===== config.mk =====
export PLATFORM = asap7
export DESIGN_NAME = sseg_scan_ctrl
export DESIGN_NICKNAME = d
export VERILOG_FILES = /design/src/rtl/sseg_pkg.sv /design/src/rtl/sseg_scan_ctrl_bin2bcd_seq.sv /design/src/rtl/sseg_scan_ctrl.sv
export SDC_FILE = /design/constraint.sdc
export NUM_CORES = 1
export LEC_CHECK = 0
export BUFFER_PORTS_ARGS = -buffer_cell BUFx2_ASAP7_75t_R
export CORE_UTILIZATION = 40
export CORNER = TC
export DETAILED_ROUTE_END_ITERATION = 10
export SYNTH_ARGS = -nofsm -noshare
export SYNTH_HDL_FRONTEND = slang
export SYNTH_SLANG_ARGS = --single-unit

===== constraint.sdc =====
# times in ps, capacitances in fF
create_clock -name clk -period 390 [get_ports clk]
set_input_delay 78 -clock clk [delete_from_list [all_inputs] [get_ports clk]]
set_output_delay 78 -clock clk [all_outputs]
set_load 0.5 [all_outputs]

===== src/rtl/sseg_pkg.sv =====
// Shared definitions for the self-scanning seven-segment controller:
// segment patterns (active-low {g,f,e,d,c,b,a}) and the load FSM states.
package sseg_pkg;

  localparam logic [6:0] SEG_BLANK = 7'b1111111;
  localparam logic [6:0] SEG_MINUS = 7'b0111111;
  localparam logic [6:0] SEG_ZERO  = 7'b1000000;

  typedef enum logic [1:0] {
    ST_IDLE,
    ST_CONV,
    ST_COMMIT
  } state_t;

  // Glyph for one hex/BCD nibble, lower-case b and d so they differ from 8 and 0
  function automatic logic [6:0] hex_to_seg(input logic [3:0] nib);
    logic [6:0] pattern;
    case (nib)
      4'h0: pattern = 7'b1000000;
      4'h1: pattern = 7'b1111001;
      4'h2: pattern = 7'b0100100;
      4'h3: pattern = 7'b0110000;
      4'h4: pattern = 7'b0011001;
      4'h5: pattern = 7'b0010010;
      4'h6: pattern = 7'b0000010;
      4'h7: pattern = 7'b1111000;
      4'h8: pattern = 7'b0000000;
      4'h9: pattern = 7'b0010000;
      4'hA: pattern = 7'b0001000;
      4'hB: pattern = 7'b0000011;
      4'hC: pattern = 7'b1000110;
      4'hD: pattern = 7'b0100001;
      4'hE: pattern = 7'b0000110;
      4'hF: pattern = 7'b0001110;
    endcase
    return pattern;
  endfunction

endpackage


===== src/rtl/sseg_scan_ctrl_bin2bcd_seq.sv =====
// Sequential double-dabble converter. The first shift happens in the start
// cycle itself (the BCD register is all zero then, so no add-3 is needed),
// which lets the result be flagged valid after DATA_W shift steps in total.
// Any 1 pushed out of the top BCD nibble means the value needs more digits.
module bin2bcd_seq #(
  parameter int DATA_W = 16,
  parameter int DIGITS = 4
) (
  input  logic                  clk,
  input  logic                  rst,
  input  logic                  start,
  input  logic [DATA_W-1:0]     data,
  output logic [4*DIGITS-1:0]   bcd,
  output logic                  ovf,
  output logic                  valid
);

  localparam int BCD_W = 4 * DIGITS;
  localparam int CNT_W = $clog2(DATA_W + 1);

  logic [DATA_W-1:0] bin_q;
  logic [CNT_W-1:0]  steps_left;
  logic [BCD_W-1:0]  adj;

  // Add 3 to every nibble that is 5 or more before the next left shift
  always_comb begin
    adj = bcd;
    for (int i = 0; i < DIGITS; i++) begin
      if (bcd[4*i +: 4] >= 4'd5) begin
        adj[4*i +: 4] = bcd[4*i +: 4] + 4'd3;
      end
    end
  end

  // Shift engine: load on start, then one adjust-and-shift per cycle
  always_ff @(posedge clk) begin
    if (rst) begin
      bin_q      <= '0;
      bcd        <= '0;
      ovf        <= 1'b0;
      steps_left <= '0;
      valid      <= 1'b0;
    end else begin
      valid <= 1'b0;
      if (start) begin
        bin_q      <= data << 1;
        bcd        <= BCD_W'(data[DATA_W-1]);
        ovf        <= 1'b0;
        steps_left <= CNT_W'(DATA_W - 1);
        valid      <= (DATA_W == 1);
      end else if (steps_left != '0) begin
        bin_q      <= bin_q << 1;
        bcd        <= {adj[BCD_W-2:0], bin_q[DATA_W-1]};
        ovf        <= ovf | adj[BCD_W-1];
        steps_left <= steps_left - CNT_W'(1);
        valid      <= (steps_left == CNT_W'(1));
      end
    end
  end

endmodule


===== src/rtl/sseg_scan_ctrl.sv =====
// Seven-segment display controller: takes a value through a load handshake,
// converts it (decimal via double-dabble, or hex nibbles), applies sign,
// leading-zero blanking and overflow, and scans DIGITS common-anode digits.
module sseg_scan_ctrl
  import sseg_pkg::*;
#(
  parameter int DIGITS      = 4,
  parameter int DATA_W      = 16,
  parameter int REFRESH_CNT = 100000
) (
  input  logic              clk,
  input  logic              rst,
  input  logic [DATA_W-1:0] data,
  input  logic              hex_dec,
  input  logic              signed_mode,
  input  logic              lz_blank,
  input  logic [DIGITS-1:0] dp_in,
  input  logic              load,
  output logic              busy,
  output logic              done,
  output logic              ovf,
  output logic [6:0]        seg,
  output logic              dp,
  output logic [DIGITS-1:0] an
);

  localparam int BCD_W = 4 * DIGITS;
  localparam int IDX_W = $clog2(DIGITS);
  localparam int CNT_W = (REFRESH_CNT > 1) ? $clog2(REFRESH_CNT) : 1;

  state_t            state;
  logic [BCD_W-1:0]  val_q;
  logic              neg_q;
  logic              lz_q;
  logic              pre_ovf_q;
  logic [6:0]        disp [DIGITS];

  logic [31:0]       data_ext;
  logic              is_neg_in;
  logic [DATA_W-1:0] magnitude;
  logic              hex_ovf_in;
  logic [BCD_W-1:0]  hex_val_in;
  logic              conv_start;
  logic [BCD_W-1:0]  conv_bcd;
  logic              conv_ovf;
  logic              conv_valid;

  int                msd;
  logic              sign_ovf;
  logic              next_ovf;
  logic [6:0]        next_disp [DIGITS];

  logic [CNT_W-1:0]  refresh_q;
  logic [IDX_W-1:0]  idx_q;
  logic [DIGITS-1:0] an_sel;

  // Prepare the incoming value: magnitude for decimal, nibbles and range check for hex
  always_comb begin
    data_ext   = 32'(data);
    is_neg_in  = signed_mode && data[DATA_W-1];
    magnitude  = is_neg_in ? (~data + DATA_W'(1)) : data;
    hex_ovf_in = (data_ext >> BCD_W) != 32'd0;
    hex_val_in = BCD_W'(data_ext);
    conv_start = (state == ST_IDLE) && load && !hex_dec;
  end

  bin2bcd_seq #(
    .DATA_W (DATA_W),
    .DIGITS (DIGITS)
  ) u_bin2bcd (
    .clk   (clk),
    .rst   (rst),
    .start (conv_start),
    .data  (magnitude),
    .bcd   (conv_bcd),
    .ovf   (conv_ovf),
    .valid (conv_valid)
  );

  // Build the full set of digit glyphs that COMMIT will latch in one go
  always_comb begin
    msd = 0;
    for (int i = 0; i < DIGITS; i++) begin
      if (val_q[4*i +: 4] != 4'd0) msd = i;
    end
    // With or without blanking the minus needs a digit above the top nonzero one
    sign_ovf = neg_q && (msd == DIGITS - 1);
    next_ovf = pre_ovf_q || sign_ovf;
    for (int i = 0; i < DIGITS; i++) begin
      next_disp[i] = hex_to_seg(val_q[4*i +: 4]);
      if (next_ovf) begin
        next_disp[i] = SEG_MINUS;
      end else if (neg_q && (i == (lz_q ? msd + 1 : DIGITS - 1))) begin
        next_disp[i] = SEG_MINUS;
      end else if (lz_q && (i > msd)) begin
        next_disp[i] = SEG_BLANK;
      end
    end
  end

  // Load FSM: capture on accepted load, convert, then swap the display register atomically
  always_ff @(posedge clk) begin
    if (rst) begin
      state     <= ST_IDLE;
      busy      <= 1'b0;
      done      <= 1'b0;
      ovf       <= 1'b0;
      val_q     <= '0;
      neg_q     <= 1'b0;
      lz_q      <= 1'b1;
      pre_ovf_q <= 1'b0;
      for (int i = 0; i < DIGITS; i++) begin
        disp[i] <= (i == 0) ? SEG_ZERO : SEG_BLANK;
      end
    end else begin
      done <= 1'b0;
      case (state)
        ST_IDLE: begin
          if (load) begin
            lz_q <= lz_blank;
            busy <= 1'b1;
            if (hex_dec) begin
              val_q     <= hex_val_in;
              pre_ovf_q <= hex_ovf_in;
              neg_q     <= 1'b0;
              state     <= ST_COMMIT;
            end else begin
              neg_q     <= is_neg_in;
              pre_ovf_q <= 1'b0;
              state     <= ST_CONV;
            end
          end
        end
        ST_CONV: begin
          if (conv_valid) begin
            val_q     <= conv_bcd;
            pre_ovf_q <= conv_ovf;
            state     <= ST_COMMIT;
          end
        end
        ST_COMMIT: begin
          for (int i = 0; i < DIGITS; i++) begin
            disp[i] <= next_disp[i];
          end
          ovf   <= next_ovf;
          done  <= 1'b1;
          busy  <= 1'b0;
          state <= ST_IDLE;
        end
        default: begin
          busy  <= 1'b0;
          state <= ST_IDLE;
        end
      endcase
    end
  end

  // One-hot-low anode pattern for the digit currently being scanned
  always_comb begin
    an_sel        = '1;
    an_sel[idx_q] = 1'b0;
  end

  // Refresh scan: anode, segments and decimal point all register on the same edge
  always_ff @(posedge clk) begin
    if (rst) begin
      refresh_q <= '0;
      idx_q     <= '0;
      seg       <= SEG_BLANK;
      an        <= '1;
      dp        <= 1'b1;
    end else begin
      seg <= disp[idx_q];
      dp  <= ~dp_in[idx_q];
      an  <= an_sel;
      if (refresh_q == CNT_W'(REFRESH_CNT - 1)) begin
        refresh_q <= '0;
        idx_q     <= (idx_q == IDX_W'(DIGITS - 1)) ? '0 : idx_q + IDX_W'(1);
      end else begin
        refresh_q <= refresh_q + CNT_W'(1);
      end
    end
  end

endmodule


Yosys cells after proc, flatten, opt, wreduce, memory -nomap -nowiden
Memory sizes are Yosys's and may differ from the RTL's. A register that Yosys moved wholly into a read port is not among the register bits.
Index checks and enable logic that the tools add are counted.
{ "word_totals": {"inputBits": 26, "reg_bits": 86, "out_inout_bits": 15, "romBits": 448, "ramBits": 28, "mem_count": 5, "latch_bits": 0, "word_cells": 159} }
{ "memory_table": {"columns": ["name", "depth", "width", "rd", "rd_ports_with_merged_regs", "write_ports", "line", "text"], "rows": [
  ["(name not given)", 16, 7, 1, 1, 0, "sseg_pkg.sv:18", "case (nib)"],
  ["(name not given)", 16, 7, 1, 1, 0, "sseg_pkg.sv:18", null],
  ["(name not given)", 16, 7, 1, 1, 0, "sseg_pkg.sv:18", null],
  ["(name not given)", 16, 7, 1, 1, 0, "sseg_pkg.sv:18", null],
  ["disp", 4, 7, 1, 1, 4, "sseg_scan_ctrl.sv:36", "logic [6:0] disp [DIGITS];"]
]} }
{ "classes": {"n_shift": 0, "div_mod_pow": 0, "mul": 0, "n_reduce_logical": 31, "add_sub_neg": 9, "bitwise": 10, "magnitude_cmp": 10, "n_eq_ne": 12, "n_mux": 63} }
{ "op_table": {"columns": ["operator", "count"], "rows": [
  ["2-to-1 mux 7 bit", 16],
  ["2-to-1 mux 16 bit", 6],
  ["2-to-1 mux 32 bit", 3],
  ["== test 3 x 32 -> 1 bit (first input constant)", 2],
  ["> comparator 3 x 32 -> 1 bit (first input constant)", 2],
  ["2-to-1 mux 4 bit", 14],
  ["adder 32 x 2 -> 32 bit (second input constant)", 1],
  ["== test 2 x 32 -> 1 bit (first input constant)", 1],
  ["== test 32 x 3 -> 1 bit (second input constant)", 1],
  ["> comparator 1 x 32 -> 1 bit (first input constant)", 1],
  ["> comparator 2 x 32 -> 1 bit (first input constant)", 1],
  ["zero test 32 bit", 1],
  ["case mux 16 bit (2 select lines)", 1],
  ["adder 17 x 1 -> 17 bit (second input constant)", 1],
  ["== test 17 bit (second input constant)", 1],
  ["adder 16 x 1 -> 16 bit (second input constant)", 1],
  ["adder 4 x 2 -> 4 bit (second input constant)", 4],
  ["greater-or-equal comparator 4 x 3 -> 1 bit (second input constant)", 4],
  ["inverter 16 bit", 1],
  ["2-to-1 mux 1 bit", 14],
  ["logical AND 1 bit", 13],
  ["nonzero test 4 bit", 3],
  ["2-to-1 mux 2 bit", 4],
  ["AND reduction 2 bit", 3],
  ["25 further kinds", 36]
]} }

Longest topological paths before layout
Gate-level depths: netlist (run 1).
{ "depth": {"word_depth": 11, "ltp_mapped": 10} }

By module
From an unflattened synthesis (run 1), not the netlist that was laid out.
{ "hier_totals": {"cells_unflattened": 832, "area_unflattened_um2": 111.129} }
{ "by_module_without_submodules": {"columns": ["mod", "area_per_inst_um2", "cells_each", "n_inst", "seq_area_each_um2"], "rows": [
  ["sseg_scan_ctrl", 81.983, 606, 1, 32.368],
  ["bin2bcd_seq", 29.145, 226, 1, 11.081]
]} }

Least setup slack after synthesis (run 1)
Ideal clock, no wire load.
{ "synth_path": {"path_kind": "input to register", "start": "in load", "end": "reg with a tool-made name", "slack_ps": 41.8, "t_arrival_ps": 328.9, "n_path_buf": 2, "path_stages": 9, "path_cell_list": "AND3x1 BUFx3 OAI21x1 BUFx3 AO21x1 AO21x1 INVx2 AND4x1 AO211x2"} }
{ "synth_rtl": {"columns": ["item", "line", "text"], "rows": [
  ["start, declared", "sseg_scan_ctrl.sv:18", "input logic load,"]
]} }

==> reports/qor.yml, run 1 <==
clock_network:
  htree_num_levels: 4
  clk_latency_ps: 86
  cts_tree: "done"
  numCtsBuffers: 17
  clk_path_buf_depth: 2
  cts-root-buf: "BUFx4"
  cts-resized-gates: 0
  cts_setup_buffers: 0
  numClockSinks: 149
  path_clk_slew_ps: 18
  postCtsHoldBufs: 0
sta:
  rsz0062_at_grt: "no"
  max_slew_margin: 0.521
  whs_ps: 22.3
  hold_violations: 0
  slew_viol_final: 0
  fmax_mhz: 2730
  fin_tns_setup_ps: 0
  setup_violations: 0
  fin_crit_ps: 366
  tightest_slew_ps: 153
  fin_crit_sh: 0.939
  skew_ps: 6.29
die:
  fp.dieH_um: 18.7
  placementRows: 61
  io_pins: 41
  die_area_um2: 351
  fp.dieW_um: 18.7
  start_util: 0.407
  fp.coreArea_um2: 275
detailed_routing:
  vias: 7469
  routed_wl_mm: 2.13
  first_iter_violations: 194
  drtPass1Iterations: 4
  post_drt_wl_per_cell_um: 2.10
  drc: 0
  ant_nets: 0
  via_per_inst: 7.37
worst_setup_path:
  r2r_start: "state[0]$_SDFFE_PP0P_"
  crit_type: "reg2reg"
  worstPathArrival_ps: 443
  startpoint_type: "flip-flop"
  crit_fanout: 19
  crit_required_ps: 467
  crit_path_end_kind: "flip-flop"
  critPathLaunch: "state[0]$_SDFFE_PP0P_"
global_routing:
  grt_overflow: 0
  grt_max_degree: 31
  grt_pass1_wl_mm: 3.36
  grt_pass1_vias: 6599
  track_usage: 0.0750
final_layout:
  nets: 905
  n_fill_cell: 1326
  antenna_cells: 0
  drive_above_1_share: 0.328
  finalNonFillerCells: 1014
  area_growth_pct: 10.9
run:
  cap_violations: 0
logic_synthesis:
  yosysUniqueCellTypes: 39
  syn_area_um2: 112
  synth_cells: 853
  yosysTopAreaCell: "DFFHQNx1"
  synth_seq_area_share: 0.388
  synth_compound_area_frac: 0.265
  synthSimpleGateAreaFrac: 0.234
  synth_top_area_frac: 0.388
  synth_xor_xnor_area_share: 0.0374
  synth_comb_area_leader: "compound AO/OA/AOI/OAI gates"
  async_flop_share: 0
  synth.most_common_cell: "DFFHQNx1"
  synth_area_leaders: "DFFHQNx1, AO21x1, AND2x2, NAND2x1, OR3x1"
  yosys_warnings: 1
  synth_fp_nets: 879
  synth_common_cells: "DFFHQNx1, AO21x1, INVx1"
  yosys_most_used_dff: "DFFHQNx1"
  avgSynthCellArea_um2: 0.131
  synth_seq_cells: 149
  synth_fa_ha_area_frac: 0.00352
pwr:
  p_per_area_mw_per_mm2: 11900
  peakVddDrop_uv: 5120
  p_leak_nw: 110
placement:
  place_inst: 982
  gp_congestion: 0.534
  io_buffers: 40
  dp_hpwl_mm: 1.56
run_status:
  status: "complete, no violations"
worst_hold_path:
  worstHoldPathType: "in2reg"
  min-delay-start: "data[15]"
[cells in the final DEF, fill, tap and decap left out, types with 4 or more instances in the layout]
cell type	Yosys	layout
AND2x2	59	59
AND3x1	35	35
AND4x1	31	31
AO21x1	73	73
AO221x1	14	14
AO22x1	8	8
AO31x2	4	4
AO32x1	7	7
AOI211x1	7	7
AOI21x1	19	19
AOI22x1	19	19
BUFx10	0	17
BUFx2	58	40
BUFx3	2	25
DFFHQNx1	149	149
INVx1	64	64
INVx2	11	11
INVx3	3	4
NAND2x1	56	56
NOR2x1	16	16
NOR3x1	4	4
OA211x2	34	34
OA21x2	33	33
OAI21x1	20	20
OAI22x1	6	6
OR2x2	14	14
OR3x1	51	51
OR4x1	8	8
OR5x1	6	6
XNOR2x2	18	18
XOR2x2	7	7
[cell type report]
| type | count | area (µm²) | area share |
|---|---|---|---|
| well taps | 122 | 3.56 | 0.0287 |
| clock buffers | 21 | 4.88 | 0.0394 |
| clock inverters | 11 | 2.77 | 0.0223 |
| repair buffers | 67 | 5.39 | 0.0435 |
| multi-input cells | 566 | 60.4 | 0.487 |
| flip-flops and latches | 149 | 43.4 | 0.350 |
| inverters | 78 | 3.66 | 0.0295 |
[per-stage QoR]
stage / setup WS (ps) / power (mW) / area (µm²) / utilization
final: 23.9 / 1.48 / 124 / 0.452
after global routing: 13.9 / 1.52 / 124 / 0.452
after CTS: 30.1 / 1.49 / 124 / 0.452
after detailed placement: 21.1 / 0.995 / 116 / 0.424
after global placement: 24.4 / 0.995 / 116 / 0.424
after floorplan: 41.8 / 0.955 / 112 / -
[worst max-delay path, cell delays in order, from the launching register on]
cell      delay [ps]
DFFHQNx1          66
BUFx3             38
INVx2             43
NAND2x1           32
OA211x2           42
OR3x1             41
BUFx3             30
OR3x1             27
OA211x2           35
[path summary, 6_finish.rpt]
kind / endpoint / slack [ps] / depth (start not counted)
setup / recovery: flip-flop / 24 / 8
hold / removal: u_bin2bcd.bcd[0]$_SDFFE_PP0P_ / 22 / 2
setup reg to reg: flip-flop / 24 / 8
hold reg to reg: disp[3][4]$_SDFFCE_PP1P_ / 45 / 1
[cell families after synthesis]
family	count (synthesis)
DFF	149
buffers and inverters	138
xor gates and xnor gates	26
and+or+nand+nor	285
adders and majority gates	3
AOI/OAI and AO/OA	252
[routing by layer]
layer,global-route usage,up-vias,wire length [µm]
M1,-,3063,-
M2,0.187,4112,964
M3,0.142,266,1010
M4,0.0211,28,135
M5,0.0166,0,28
M6,0,0,0
M7,0,-,0
[power by group]
part	total (mW)	leakage [nW]	switching [mW]	internal, mW
Sequential	0.604	33.0	0.0569	0.547
Clock	0.502	9.21	0.214	0.288
Combinational	0.375	68.1	0.193	0.182
Total	1.48	110	0.464	1.02
No activity file was read; power rests on OpenSTA's default activity.
==> inputs of run 2 (changes only) <==
- CORE_UTILIZATION: 40 -> 35
==> reports/qor.yml, run 2 (synthesis gave the netlist of run 1 again) <==
run_status:
  status: "complete, no violations"
detailed_routing:
  ant_nets: 0  # unchanged
  drc: 0  # unchanged
  routed_wl_mm: 2.08  # -2.4%
  first_iter_violations: 221  # +14%
  vias: 7352  # -1.6%
  post_drt_wl_per_cell_um: 2.05  # -2.6%
  via_per_inst: 7.24  # -1.8%
  drtPass1Iterations: 4  # unchanged
sta:
  rsz0062_at_grt: "no"
  fin_tns_setup_ps: 0  # unchanged
  skew_ps: 5.83  # -0.465 ps
  fmax_mhz: 2740  # +0.19%
  hold_violations: 0  # unchanged
  slew_viol_final: 0  # unchanged
  tightest_slew_ps: 146  # -6.77 ps
  fin_crit_ps: 365  # -0.689 ps
  whs_ps: 26.5  # +4.26 ps
  setup_violations: 0  # unchanged
  max_slew_margin: 0.542  # +0.0212
  fin_crit_sh: 0.937  # -0.00177
clock_network:
  htree_num_levels: 4  # unchanged
  path_clk_slew_ps: 17  # about the same
  cts_tree: "done"
  clk_latency_ps: 85  # about the same
  clk_path_buf_depth: 2  # unchanged
  postCtsHoldBufs: 0  # unchanged
  cts-root-buf: "BUFx4"
  cts_setup_buffers: 0  # unchanged
  numClockSinks: 149  # unchanged
  numCtsBuffers: 17  # unchanged
  cts-resized-gates: 0  # unchanged
global_routing:
  grt_overflow: 0  # unchanged
  track_usage: 0.0651  # -0.00993
  grt_pass1_vias: 6641  # +0.64%
  grt_max_degree: 31  # unchanged
  grt_pass1_wl_mm: 3.31  # -1.7%
placement:
  gp_congestion: 0.571  # +7.0%
  io_buffers: 40  # unchanged
  dp_hpwl_mm: 1.51  # -3.2%
  dpl_cell_area_um2: 116  # -0.20%
pwr:
  p_sw_uw: 443  # -4.6%
  peakVddDrop_uv: 4020  # -21%
  power_switching_share: 0.301  # -0.0127
  p_per_area_mw_per_mm2: 12000  # +0.46%
  comb_power_share: 0.251  # -0.002
  clkPwrFrac: 0.339  # about the same
  p_leak_nw: 110  # -0.55%
  intPower_mw: 1.03  # +1.3%
  power_frac_seq: 0.410  # +0.002
final_layout:
  n_fill_cell: 1463  # +10%
  nets: 899  # -0.66%
  stdcell_area_um2: 123  # -0.99%
  antenna_cells: 0  # unchanged
  layout_common_cells: "DFFHQNx1, AO21x1, INVx1"
  layout_commonest_cell: "DFFHQNx1"
  drive_above_1_share: 0.324  # -0.00455
  area_growth_pct: 9.81
worst_setup_path:
  worstPathArrival_ps: 435  # -8 ps
  crit_path_end_kind: "flip-flop"
  crit_required_ps: 460  # -8 ps
  reg2reg_depth: 8  # unchanged
  r2r_slack_ps: 25  # about the same
  critPathLaunch: "state[0]$_SDFFE_PP0P_"
  crit_type: "reg2reg"
  crit_fanout: 21  # +2
  startpoint_type: "flip-flop"
  r2r_start: "state[0]$_SDFFE_PP0P_"
die:
  start_util: 0.358  # -0.0494
  io_pins: 41  # unchanged
  placementRows: 65  # +6.6%
  fp.coreArea_um2: 313  # +14%
  die_area_um2: 395  # +13%
  fp.dieH_um: 19.9  # +6.2%
  fp.dieW_um: 19.9  # +6.2%
worst_hold_path:
  min_path_cells: 2  # unchanged
  worstHoldPathType: "in2reg"
run:
  cap_violations: 0  # unchanged
[run 2: changes by cell type in the layout (fill, tap and decap cells not counted), moves of 2 or more]
cell / delta
BUFx4f: +2
INVx6: +2
BUFx3: -7
CKINVDCx5p33: -2
INVx3: +2
CKINVDCx6p67: -2
[run 2: final cells by class]
cell class | count | area (µm²) | area share
clock buffers | 24 | 5.42 | 0.0441
clock inverters | 8 | 1.24 | 0.0101
inverters | 78 | 3.66 | 0.0298
multi-input cells | 566 | 60.4 | 0.492
flip-flops and latches | 149 | 43.4 | 0.354
well taps | 130 | 3.79 | 0.0308
repair buffers | 61 | 4.93 | 0.0401
[run 2: critical path, cell delays in order (launching register included)]
cell	delay [ps]
DFFHQNx1	57
BUFx6f	32
INVx2	44
NAND2x1	34
OA211x2	42
OR3x1	54
INVx3	27
AND3x1	29
OA22x2	23
[run 2: routing by layer]
layer | wire length (µm) | up-vias | global-route usage
M6 | 0 | 0 | 0
M3 | 957 | 247 | 0.120
M7 | 0 | - | 0
M1 | - | 3051 | -
M2 | 965 | 4034 | 0.166
M5 | 21 | 0 | 0.0126
M4 | 138 | 20 | 0.0193
[run 2: per-stage QoR]
stage | std cells | worst slack (ps) | total power [mW] | util
floorplan | 853 | 41.8 | 0.955 | -
global placement | 984 | 16.4 | 0.986 | 0.372
detailed placement | 984 | 11.1 | 0.988 | 0.372
CTS | 1016 | 29.1 | 1.48 | 0.393
global route | 1016 | 11.9 | 1.52 | 0.393
finish | 1016 | 24.6 | 1.47 | 0.393
[run 2: worst min path at each step]
stage	endpoint	slack, ps	start
finish	u_bin2bcd.bcd[0]$_SDFFE_PP0P_	27	data[15]
global route	u_bin2bcd.bcd[0]$_SDFFE_PP0P_	23	data[15]
CTS	u_bin2bcd.bcd[0]$_SDFFE_PP0P_	23	data[15]
detailed placement	disp[3][2]$_SDFFCE_PP1P_	48	flip-flop
global placement	disp[3][1]$_SDFFCE_PP1P_	48	flip-flop
floorplan	disp[3][0]$_SDFFCE_PP1P_	47	flip-flop
[run 2: power groups by stage]
| stage | sequential (mW) | combinational (mW) | clock (mW) |
|---|---|---|---|
| after global placement | 0.619 | 0.367 | 0 |
| final | 0.604 | 0.370 | 0.500 |
| after detailed placement | 0.619 | 0.369 | 0 |
| after global routing | 0.607 | 0.389 | 0.519 |
| after CTS | 0.604 | 0.370 | 0.506 |
| after floorplan | 0.596 | 0.360 | 0 |
==> inputs of run 3 (changes only) <==
- ABC_AREA: not set -> 1
==> reports/qor.yml, run 3 <==
final_layout:
  layout_common_cells: "DFFHQNx1, INVx1, NAND2x1"
  drive_above_1_share: 0.237  # -0.0872
  finalNonFillerCells: 1074  # +5.7%
  fin_util: 0.392  # -0.000926
  area_growth_pct: 10.2
  layout_commonest_cell: "DFFHQNx1"
  antenna_cells: 0  # unchanged
  nets: 955  # +6.2%
logic_synthesis:
  synth_top_area_frac: 0.380  # -0.00817
  synth_seq_cells: 149  # unchanged
  synthSimpleGateAreaFrac: 0.257  # +0.0230
  syn_area_um2: 114  # +2.1%
  yosysUniqueCellTypes: 36  # -7.7%
  async_flop_share: 0  # unchanged
  avgSynthCellArea_um2: 0.129  # -1.9%
  synth_fa_ha_area_frac: 0  # -0.00352
  synth_comb_area_leader: "simple AND/OR/NAND/NOR gates"
  yosysTopAreaCell: "DFFHQNx1"
  yosys_warnings: 1  # unchanged
  yosys_most_used_dff: "DFFHQNx1"
  synth_fp_nets: 914  # +4.0%
  synth.most_common_cell: "DFFHQNx1"
  synth_xor_xnor_area_share: 0.0337  # -0.00372
  synth_common_cells: "DFFHQNx1, INVx1, NAND2x1"
  synth_cells: 888  # +4.1%
  synth_seq_area_share: 0.380  # -0.00817
  synth_area_leaders: "DFFHQNx1, NAND2x1, OAI21x1, NOR2x1, INVx1"
  synth_compound_area_frac: 0.255  # -0.00979
sta:
  rsz0062_at_grt: "no"
  setup_violations: 0  # unchanged
  fin_crit_ps: 360  # -5.16 ps
  fin_tns_setup_ps: 0  # unchanged
  skew_ps: 6.33  # +0.502 ps
  fmax_mhz: 2780  # +1.4%
  max_slew_margin: 0.573  # +0.0304
  hold_violations: 0  # unchanged
  fin_crit_sh: 0.924  # -0.0132
  tightest_slew_ps: 137  # -9.72 ps
  slew_viol_final: 0  # unchanged
  fin_ws_ps: 29.8  # +5.16 ps
clock_network:
  path_clk_slew_ps: 17  # about the same
  cts_setup_buffers: 0  # unchanged
  numCtsBuffers: 17  # unchanged
  numClockSinks: 149  # unchanged
  htree_num_levels: 4  # unchanged
  clk_latency_ps: 86  # about the same
  clk_path_buf_depth: 2  # unchanged
  cts-resized-gates: 0  # unchanged
  cts_tree: "done"
  postCtsHoldBufs: 0  # unchanged
  cts-root-buf: "BUFx4"
worst_hold_path:
  min_path_cells: 3  # +1
  min-delay-start: "dp_in[2]"
  hold_end: "dp$_SDFF_PP1_"
  worstHoldPathType: "in2reg"
detailed_routing:
  drtPass1Iterations: 3  # -1
  wl_m3_um: 902  # -5.7%
  routed_wl_mm: 1.97  # -5.4%
  top_layer: "M5"
  m2Wirelength_um: 914  # -5.3%
  ant_nets: 0  # unchanged
  via_per_inst: 6.59  # -8.9%
  wl_m4_um: 130  # -5.8%
  vias: 7083  # -3.7%
  first_iter_violations: 146  # -34%
  post_drt_wl_per_cell_um: 1.83  # -10%
  drc: 0  # unchanged
placement:
  place_inst: 1042  # +5.9%
  gp_congestion: 0.559  # -2.0%
  io_buffers: 40  # unchanged
  dp_hpwl_mm: 1.51  # -0.11%
  dp_slack_ps: 28.6  # +17.5 ps
worst_setup_path:
  crit_required_ps: 460  # about the same
  crit_type: "reg2reg"
  crit_fanout: 33  # +57%
  reg2reg_depth: 9  # +1
  startpoint_type: "flip-flop"
  worstPathArrival_ps: 430  # -5 ps
  r2r_start: "state[1]$_SDFFE_PP0P_"
  crit_path_end_kind: "flip-flop"
  r2r_slack_ps: 30  # +5 ps
die:
  io_pins: 41  # unchanged
  fp.dieW_um: 20.1  # +0.97%
  start_util: 0.356  # -0.00216
  placementRows: 66  # +1.5%
  die_area_um2: 403  # +1.9%
  fp.coreArea_um2: 321  # +2.8%
  fp.dieH_um: 20.1  # +0.97%
pwr:
  power_switching_share: 0.332  # +0.0317
  power_frac_seq: 0.401  # -0.009
  p_leak_nw: 104  # -5.4%
  p_sw_uw: 520  # +17%
  clkPwrFrac: 0.289  # -0.050
  intPower_mw: 1.04  # +1.3%
  comb_power_share: 0.310  # +0.059
  peakVddDrop_uv: 4690  # +17%
  p_per_area_mw_per_mm2: 12400  # +3.5%
global_routing:
  grt_overflow: 0  # unchanged
  grt_pass1_vias: 6637  # -0.060%
  grt_pass1_wl_mm: 3.24  # -1.8%
  track_usage: 0.0617  # -0.00334
  grt_max_degree: 44  # +42%
run:
  cap_violations: 0  # unchanged
run_status:
  status: "complete, no violations"
-- run 3: changes by cell type after synthesis, sizes merged, moves of 26 or more --
cell / change
AND4: -27
AOI21: +26
BUF: -27
INV: +51
NAND2: +58
NOR2: +52
OAI21: +36
OR3: -34
-- run 3: worst max-delay path by stage --
stage | from | endpoint | slack (ps) | depth (start not counted)
2_1_floorplan | state[0]$_SDFFE_PP0P_ | flip-flop | 64 | 12
3_3_place_gp | state[1]$_SDFFE_PP0P_ | flip-flop | 38 | 9
3_5_place_dp | state[1]$_SDFFE_PP0P_ | flip-flop | 29 | 9
4_1_cts | state[1]$_SDFFE_PP0P_ | flip-flop | 31 | 9
5_1_grt | state[1]$_SDFFE_PP0P_ | flip-flop | 13 | 9
6_report | state[1]$_SDFFE_PP0P_ | flip-flop | 30 | 9
-- run 3: cells by family after synthesis --
family / Yosys count
flops: 149
xor+xnor: 24
compound gates: 252
simple gates: 301
buf+inv: 162
-- run 3: power groups by stage --
stage	sequential (mW)	combinational (mW)	clock [mW]
floorplan	0.634	0.433	0
global placement	0.643	0.484	0
detailed placement	0.643	0.485	0
CTS	0.627	0.487	0.459
global route	0.631	0.512	0.473
finish	0.627	0.484	0.452
-- run 3: cell type report --
class,count,area (µm²)
fillers,1491,195
multi-input cells,577,62.4
flip-flops and latches,149,43.4
inverters,129,5.82
clock buffers,22,4.59
repair buffers,55,4.52
well taps,132,3.85
clock inverters,10,1.39
-- run 3: per-layer routing --
metal,GRT usage,up-vias
M1,-,3022
M2,0.156,3837
M3,0.114,209
M4,0.0183,15
M5,0.0132,0
M6,0,0
M7,0,-
-- run 3: through the flow --
step | total power [mW] | area [µm²] | hold slack, ps
final | 1.56 | 126 | 22.2
after global routing | 1.62 | 126 | 18.6
after CTS | 1.57 | 126 | 19.8
after detailed placement | 1.13 | 120 | 47.7
after global placement | 1.13 | 120 | 47.5
after floorplan | 1.07 | 114 | 47.3
-- run 3: worst max-delay path, cell delays in order, from the launching register on --
cell and delay [ps]:
DFFHQNx1 71, NAND2x2 28, BUFx3 58, OA21x2 39, NAND2x1 11, NAND2x1 54
INVx2 31, OAI21x1 21, NOR2x1 16, NOR2x1 11
